`src/rtl/traffic_light_timed.sv`:
```
// traffic_light_timed: timed two-road intersection controller with max-out and flashing-yellow maintenance
// Ports:
//   clk        - system clock, rising edge
//   reset_n    - asynchronous active-low reset
//   T_A, T_B   - traffic present on road A / road B (already synchronised, level)
//   flash_mode - maintenance request, flashing yellow on both roads while high
//   L_A, L_B   - lamp drives: 00 green, 01 yellow, 11 red, 10 off
//   state      - current state code
module traffic_light_timed #(
    parameter int CNT_W        = 16,
    parameter int MIN_GREEN    = 4,
    parameter int MAX_GREEN    = 10,
    parameter int YELLOW_TIME  = 2,
    parameter int ALL_RED_TIME = 1,
    parameter int FLASH_HALF   = 3
) (
    input  logic       clk,
    input  logic       reset_n,
    input  logic       T_A,
    input  logic       T_B,
    input  logic       flash_mode,
    output logic [1:0] L_A,
    output logic [1:0] L_B,
    output logic [2:0] state
);
    typedef enum logic [2:0] {
        A_GREEN  = 3'd0,
        A_YELLOW = 3'd1,
        A_CLR    = 3'd2,
        B_GREEN  = 3'd3,
        B_YELLOW = 3'd4,
        B_CLR    = 3'd5,
        FLASH    = 3'd6
    } state_t;

    localparam logic [CNT_W-1:0] MIN_M1 = CNT_W'(MIN_GREEN - 1);
    localparam logic [CNT_W-1:0] MAX_M1 = CNT_W'(MAX_GREEN - 1);
    localparam logic [CNT_W-1:0] YEL_M1 = CNT_W'(YELLOW_TIME - 1);
    localparam logic [CNT_W-1:0] CLR_M1 = CNT_W'(ALL_RED_TIME - 1);
    localparam logic [CNT_W-1:0] FLS_M1 = CNT_W'(FLASH_HALF - 1);

    // Plain vector so the illegal code 7 is representable in the register.
    logic [2:0]       state_q;
    logic [2:0]       next_state;
    logic [CNT_W-1:0] timer;
    logic             blink;
    logic             flash_toggle;

    assign state        = state_q;
    assign flash_toggle = (state_q == FLASH) && (timer == FLS_M1);

    always_comb begin
        next_state = state_q;
        if (flash_mode && state_q != FLASH) begin
            next_state = FLASH;
        end else begin
            case (state_q)
                A_GREEN:  if (timer >= MIN_M1 && (!T_A || (T_B && timer >= MAX_M1))) next_state = A_YELLOW;
                A_YELLOW: if (timer == YEL_M1) next_state = A_CLR;
                A_CLR:    if (timer == CLR_M1) next_state = B_GREEN;
                B_GREEN:  if (timer >= MIN_M1 && (!T_B || (T_A && timer >= MAX_M1))) next_state = B_YELLOW;
                B_YELLOW: if (timer == YEL_M1) next_state = B_CLR;
                B_CLR:    if (timer == CLR_M1) next_state = A_GREEN;
                FLASH:    if (!flash_mode) next_state = B_CLR;
                default:  next_state = B_CLR;
            endcase
        end
    end

    always_comb begin
        L_A = 2'b11;
        L_B = 2'b11;
        case (state_q)
            A_GREEN:  L_A = 2'b00;
            A_YELLOW: L_A = 2'b01;
            B_GREEN:  L_B = 2'b00;
            B_YELLOW: L_B = 2'b01;
            FLASH: begin
                L_A = blink ? 2'b01 : 2'b10;
                L_B = blink ? 2'b01 : 2'b10;
            end
            default: ;
        endcase
    end

    // Blink restarts "on" whenever FLASH is entered; it only toggles while FLASH is held.
    always_ff @(posedge clk or negedge reset_n) begin
        if (!reset_n) begin
            state_q <= A_GREEN;
            timer   <= '0;
            blink   <= 1'b1;
        end else begin
            state_q <= next_state;
            timer   <= (next_state != state_q || flash_toggle) ? '0 : (timer == '1 ? timer : timer + 1'b1);
            blink   <= (state_q != FLASH || next_state != FLASH) ? 1'b1 : blink ^ flash_toggle;
        end
    end
endmodule

```
`config.mk`:
```
export PLATFORM = ihp-sg13g2
export DESIGN_NAME = traffic_light_timed
export DESIGN_NICKNAME = d
export VERILOG_FILES = /design/src/rtl/traffic_light_timed.sv
export SDC_FILE = /design/constraint.sdc
export NUM_CORES = 1
export LEC_CHECK = 0
export ABC_CLOCK_PERIOD_IN_PS = 2400
export BUFFER_PORTS_ARGS = -buffer_cell sg13g2_buf_2
export CAP_MARGIN = 20
export CORE_MARGIN = 20
export CORE_UTILIZATION = 23
export CTS_CLUSTER_DIAMETER = 120
export DETAILED_ROUTE_END_ITERATION = 8
export MAX_ROUTING_LAYER = Metal4
export PLACE_DENSITY_LB_ADDON = 0.3
export REMOVE_ABC_BUFFERS = 1
export SLEW_MARGIN = 40
export SYNTH_ARGS = -nofsm -noshare
export SYNTH_HDL_FRONTEND = slang
export SYNTH_SLANG_ARGS = --single-unit
```
`constraint.sdc`:
```
create_clock -name clk -period 2.4 [get_ports clk]
set_clock_uncertainty 0.15 [all_clocks]
set_input_delay 0.36 -clock clk [delete_from_list [all_inputs] [get_ports clk]]
set_output_delay 0.36 -clock clk [all_outputs]
set_load 0.01 [all_outputs]
```
==> impl_results.md, run 1 <==
* Status: finished clean
* Hold endpoint: timer[15]
* Final WL at 4940 um
* Ys flop type: dfrbpq_1
* Total GRT Usage at 4.38%
* Hold crit path type: flop to flop
* Hpwl dp at 3860 um
* FF+latch area at 980 sq um
* Fmax at 486 MHz
* Routed length per instance at 24.0 um
* Largest net degree at the start of global routing at 9
* Synth cell types at 33
* Multi-input gate area at 1540 sq um
* Top cells by count, synth: dfrbpq_1 (20), and2_1 (18), a21oi_1 (15), nor2_1 (15)
* CP Max Fanout at 8
* Fin. Hold Viols at 0
* Slew Limit Fails at 0
* FF+latch count, synth at 20
* IO Port Bufs at 11
* Final WS setup at 0.344 ns
* IO Pins at 12
* Max-fanout violation count at 0
* CTS Hold Bufs at 0
* Final critical-path share of the clock period at 85.7%
* Global route overflow at 0
* Least-Margin Pin Slew at 0.403 ns
* Filler cells at 816
* RR Startpoint: timer[14]
* Ant. Diodes at 0
* Setup crit start kind: flop
* Total setup buffers inserted after CTS at 0
* Hold depth at 2
* Initial drt markers at 45
* CP max-delay cell: a221oi_1
* Critical path class: flop to flop
* Leak at 542 nW
* Overall Power at 1.03 mW
* Critical Path RT at 2.31 ns
* Initial DRT Pass Iterations at 4
* Root Buffer: buf_4
* R2r endpoint: timer[11]
* Clock Pin Slew Worst Setup and Hold Paths at 0.04 ns
* Seq/Total Area, Yosys at 35.9%
* Vias at 1355
* Pre-CTS setup slack at 0.353 ns
* Row cnt at 28
* CP endpoint kind: flop
* Final Setup Violations at 0
* Largest stage delay on the critical path at 0.37 ns
* Cell Area, Synth at 2730 sq um
* Synthesized area per cell at 14.8 sq um
* Yosys top cell by area: dfrbpq_1
* Hold wc startpoint: timer[15]
* Vias in the first global route at 1442
* Worst path most repeated cell: a221oi_1
* DIE WIDTH at 149 um
* Starting Density at 23.8%
* CP Buf/Inv Count at 2
* Via density at 6.58
* Clock Tree Buf Depth at 2
* Antenna violations before repair at 0
* Tmin final at 2.06 ns
* Core area at 11500 sq um
* Yosys warns at 1
* Tapcell Cnt at 0
* Share of cells above drive strength 1 at 16.0%
* Placer Congestion at 0.564
* DIE AREA at 22200 sq um
* Residual DRC at 0
* Final nets at 213
* Die Ht at 149 um
* First-pass GRT wire length at 8090 um
* Critical path data arrival time at 1.97 ns
* Synthesis-to-layout area growth at 5.45%
* Post-route ant nets at 0
* Num CTS Buffers at 5
* Largest delay share family, worst path: compound AO/OA/AOI/OAI gates
* Critical path cell sequence: nor4_2, and3_1, buf_1, a21oi_1, a221oi_1, nand2_2, a221oi_1, buf_8, nor4_1
* Maxcap violations at 0
* FF-to-FF path depth at 9
* Unrepaired setup endpoints after global routing: no
* Top cells by area, synth: dfrbpq_1 (36%), and2_1 (6.0%), a21oi_1 (5.0%)
* CTS tree: done
* Max IR drop VDD at 3.26 mV
* Top-count cell post-synth: dfrbpq_1
* Total negative slack at 0 ns
* Pwr dens at 359 nW/um^2
* Syn Inst Count at 184
* Worst reg2reg setup slack at 0.34 ns
* Top-area cell type share of the netlist area at 35.9%
* Resize count post-CTS at 0
* H-tree depth at 2
* Clock Latency Late Sink at 0.19 ns
* Max_slew headroom at 83.9%
* Clock sink total at 20
[cell usage in the layout (no fill, tap or decap), types with 4 or more instances in the layout]
cell type | synthesis | layout
a21oi_1 | 15 | 15
and2_1 | 18 | 18
and4_1 | 5 | 5
buf_1 | 2 | 13
buf_2 | 0 | 11
buf_4 | 4 | 5
dfrbpq_1 | 20 | 20
inv_1 | 8 | 8
nand2_1 | 10 | 10
nand2b_1 | 7 | 7
nand3_1 | 10 | 10
nand4_1 | 5 | 5
nor2_1 | 15 | 15
nor2_2 | 4 | 4
nor3_1 | 6 | 6
nor3_2 | 6 | 6
nor4_1 | 4 | 4
nor4_2 | 4 | 4
o21ai_1 | 10 | 10
xnor2_1 | 5 | 5
[through the flow]
stage / instances / hold WS, ns / instance area (sq um) / utilization, %
after floorplan: 175 / 0.153 / 2570 / -
after global placement: 201 / 0.195 / 2810 / 24.4
after detailed placement: 201 / 0.193 / 2810 / 24.4
after CTS: 206 / 0.204 / 2880 / 25.1
after global routing: 206 / 0.235 / 2880 / 25.1
final: 206 / 0.200 / 2880 / 25.1
[per-layer routing]
layer / global-route usage [%] / vias up / share of wire [%] / routed length, um
Metal3: 5.15 / 18 / 45 / 2220
Metal1: - / 712 / - / -
Metal5: - / - / 0 / 0
Metal4: 0 / 0 / 1.1 / 56
Metal2: 7.75 / 625 / 54 / 2660
[worst min-delay path: stages, from the launching register on]
cell	delay [ns]
dfrbpq_1	0.22
a21oi_1	0.06
nor3_1	0.04
[sequential cells by signal, indices dropped and copies added (netlist names)]
signal and count:
blink 1, state 3, timer 16
[worst max path at each step]
stage,start,endpoint,depth (start not counted)
6_report,timer[14],timer[11],9
3_3_place_gp,timer[11],timer[12],9
4_1_cts,timer[8],timer[11],9
5_1_grt,timer[14],timer[11],9
3_5_place_dp,timer[8],timer[11],9
2_1_floorplan,timer[11],timer[11],7
[layout make-up]
cell class | count | share of cell area, %
clock buffers | 5 | 2.52
inverters | 8 | 1.51
multi-input cells | 147 | 53.6
flip-flops and latches | 20 | 34.0
repair buffers | 26 | 8.38
[logic make-up after synthesis]
logic type,share of synthesized area [%]
and+or+nand+nor,40.9
AOI/OAI and AO/OA,11.2
DFF,35.9
buffers and inverters,7.64
xor gates and xnor gates,3.72
muxes,0.664
[power breakdown]
part           switching (mW)  total, mW  internal [mW]
combinational           0.219      0.379          0.161
sequential             0.0207      0.504          0.483
clock                  0.0743      0.151         0.0766
total                   0.314       1.03          0.720
Power figures use the tool's default switching activity.
==> run 2: changes to the inputs <==
- CORE_UTILIZATION: 23 -> 60
==> impl_results.md, run 2 (synthesis results as in run 1) <==
* Status: finished clean (unchanged)
* Critical Path RT at 2.32 ns (was 2.31 ns)
* Max-fanout violation count at 0 (unchanged)
* IO Port Bufs at 11 (unchanged)
* DIE AREA at 11500 sq um (was 22200 sq um)
* Slew Limit Fails at 0 (unchanged)
* Multi-input gate area at 1540 sq um (unchanged)
* Largest delay share family, worst path: simple AND/OR/NAND/NOR gates (was compound AO/OA/AOI/OAI gates)
* Worst path most repeated cell: nor3_1 (was a221oi_1)
* Final critical-path share of the clock period at 87.6% (was 85.7%)
* Critical path class: flop to flop (unchanged)
* Total GRT Usage at 9.43% (was 4.38%)
* CP Max Fanout at 7 (was 8)
* Final nets at 210 (was 213)
* Final Setup Violations at 0 (unchanged)
* Hold crit path type: flop to flop (unchanged)
* Worst reg2reg setup slack at 0.30 ns (was 0.34 ns)
* CP max-delay cell: nand2_1 (was a221oi_1)
* Critical path data arrival time at 2.02 ns (was 1.97 ns)
* Root Buffer: buf_2 (was buf_4)
* Initial DRT Pass Iterations at 4 (unchanged)
* Antenna violations before repair at 0 (unchanged)
* Max reg flops at 16 (unchanged)
* FF+latch area at 980 sq um (unchanged)
* Global route overflow at 0 (unchanged)
* Most common cell after layout, fill and taps aside: dfrbpq_1 (unchanged)
* Hold depth at 2 (unchanged)
* Die Ht at 107 um (was 149 um)
* Total setup buffers inserted after CTS at 0 (unchanged)
* Routed length per instance at 24.6 um (was 24.0 um)
* Via density at 6.86 (was 6.58)
* Placer Congestion at 0.573 (was 0.564)
* Residual DRC at 0 (unchanged)
* Hold endpoint: timer[15] (unchanged)
* CTS Hold Bufs at 0 (unchanged)
* Starting Density at 63.2% (was 23.8%)
* CP endpoint kind: flop (unchanged)
* IO Pins at 12 (unchanged)
* Hold wc startpoint: timer[15] (unchanged)
* Post-route ant nets at 0 (unchanged)
* Pwr dens at 338 nW/um^2 (was 359 nW/um^2)
* H-tree depth at 2 (unchanged)
* Maxcap violations at 0 (unchanged)
* Metal4 Routed Length at 159 um (was 56 um)
* Clock Latency Late Sink at 0.20 ns (was 0.19 ns)
* RR Startpoint: timer[5] (was timer[14])
* Fin. Hold Viols at 0 (unchanged)
* Max IR drop VDD at 3.04 mV (was 3.26 mV)
* Final WL at 4990 um (was 4940 um)
* R2r endpoint: timer[2] (was timer[11])
* Tapcell Cnt at 0 (unchanged)
* Setup crit start kind: flop (unchanged)
* Resize count post-CTS at 0 (unchanged)
* Commonest non-fill, non-tap cells in the layout: dfrbpq_1 (20), and2_1 (18), buf_2 (16), nor2_1 (15), a21oi_1 (15) (was dfrbpq_1 (20), and2_1 (18), nor2_1 (15), a21oi_1 (15), buf_1 (13))
* DP Area at 2750 sq um (was 2810 sq um)
* Share of cells above drive strength 1 at 15.3% (was 16.0%)
* Hpwl dp at 3870 um (was 3860 um)
* CP Buf/Inv Count at 1 (was 2)
* Biggest register: timer (unchanged)
* Unrepaired setup endpoints after global routing: no (unchanged)
* Least-Margin Pin Slew at 0.326 ns (was 0.403 ns)
* Critical path cell sequence: or4_1, nor3_1, a221oi_1, nor2b_1, o21ai_1, nand2_1, buf_1, nor3_1 (was nor4_2, and3_1, buf_1, a21oi_1, a221oi_1, nand2_2, a221oi_1, buf_8, nor4_1)
* Vias at 1392 (was 1355)
* Largest net degree at the start of global routing at 9 (unchanged)
* Ant. Diodes at 0 (unchanged)
* Final Cell Area at 2800 sq um (was 2880 sq um)
* Tmin final at 2.10 ns (was 2.06 ns)
* Clock sink total at 20 (unchanged)
* Max_slew headroom at 87.0% (was 83.9%)
* Fmax at 476 MHz (was 486 MHz)
* Clock Tree Buf Depth at 2 (unchanged)
* Metal3 WL at 2220 um (about the same)
* FF-to-FF path depth at 8 (was 9)
* Total negative slack at 0 ns (unchanged)
* Clock Pin Slew Worst Setup and Hold Paths at 0.07 ns (was 0.04 ns)
* First-pass GRT wire length at 8520 um (was 8090 um)
* Filler cells at 237 (was 816)
* Initial drt markers at 82 (was 45)
* Leak at 105 nW (was 542 nW)
* Core area at 4320 sq um (was 11500 sq um)
* Vias in the first global route at 1411 (was 1442)
* DIE WIDTH at 107 um (was 149 um)
* Synthesis-to-layout area growth at 2.46% (was 5.45%)
* Row cnt at 17 (was 28)
* Metal2 WL at 2620 um (was 2660 um)
* Num CTS Buffers at 5 (unchanged)
* Largest stage delay on the critical path at 0.29 ns (was 0.37 ns)
* CTS tree: done (unchanged)
run 2: cell count changes in the layout (fill, tap and decap cells not counted):
cell	previous run	this run
buf_2	11	16
buf_8	2	0
buf_1	13	12
buf_4	5	0
run 2: final cells by class:
cell class                 instances  share of cell area, %
multi-input combinational        147                   55.1
sequential                        20                   35.0
timing repair buffer              23                   6.68
clock buffer                       5                   1.62
inverter                           8                   1.56
run 2: metal layers:
layer | track usage [%] | share of wire (%)
Metal2 | 17.6 | 52
Metal3 | 10.3 | 44
Metal4 | 0.130 | 3.2
Metal5 | - | 0
run 2: worst register-to-register path, stage by stage (launching register included):
cell and delay (ns):
dfrbpq_1 0.24, or4_1 0.26, nor3_1 0.12, a221oi_1 0.15, nor2b_1 0.12, o21ai_1 0.28
nand2_1 0.29, buf_1 0.23, nor3_1 0.13
run 2: how the worst max path moves through the flow:
stage | from | end | slack (ns) | cells after the start
final | timer[5] | timer[2] | 0.30 | 8
after detailed placement | timer[5] | timer[2] | 0.34 | 8
after global routing | timer[5] | timer[2] | 0.16 | 8
after floorplan | timer[11] | timer[11] | 0.06 | 7
after global placement | timer[5] | timer[2] | 0.39 | 9
after CTS | timer[5] | timer[2] | 0.33 | 8
run 2: report_power, final:
| part | internal, mW | switching, mW | total [mW] |
|---|---|---|---|
| clock network | 0.0416 | 0.0740 | 0.116 |
| logic | 0.116 | 0.216 | 0.332 |
| registers | 0.480 | 0.0168 | 0.497 |
run 2: through the flow:
step / util, % / worst slack (ns) / hold WS, ns / std cells / power (mW)
after floorplan: - / 0.0603 / 0.153 / 175 / 0.716
after global placement: 63.7 / 0.393 / 0.169 / 198 / 0.826
after detailed placement: 63.7 / 0.343 / 0.184 / 198 / 0.832
after CTS: 64.8 / 0.334 / 0.201 / 203 / 0.945
after global routing: 64.8 / 0.164 / 0.202 / 203 / 1.00
final: 64.8 / 0.298 / 0.204 / 203 / 0.945
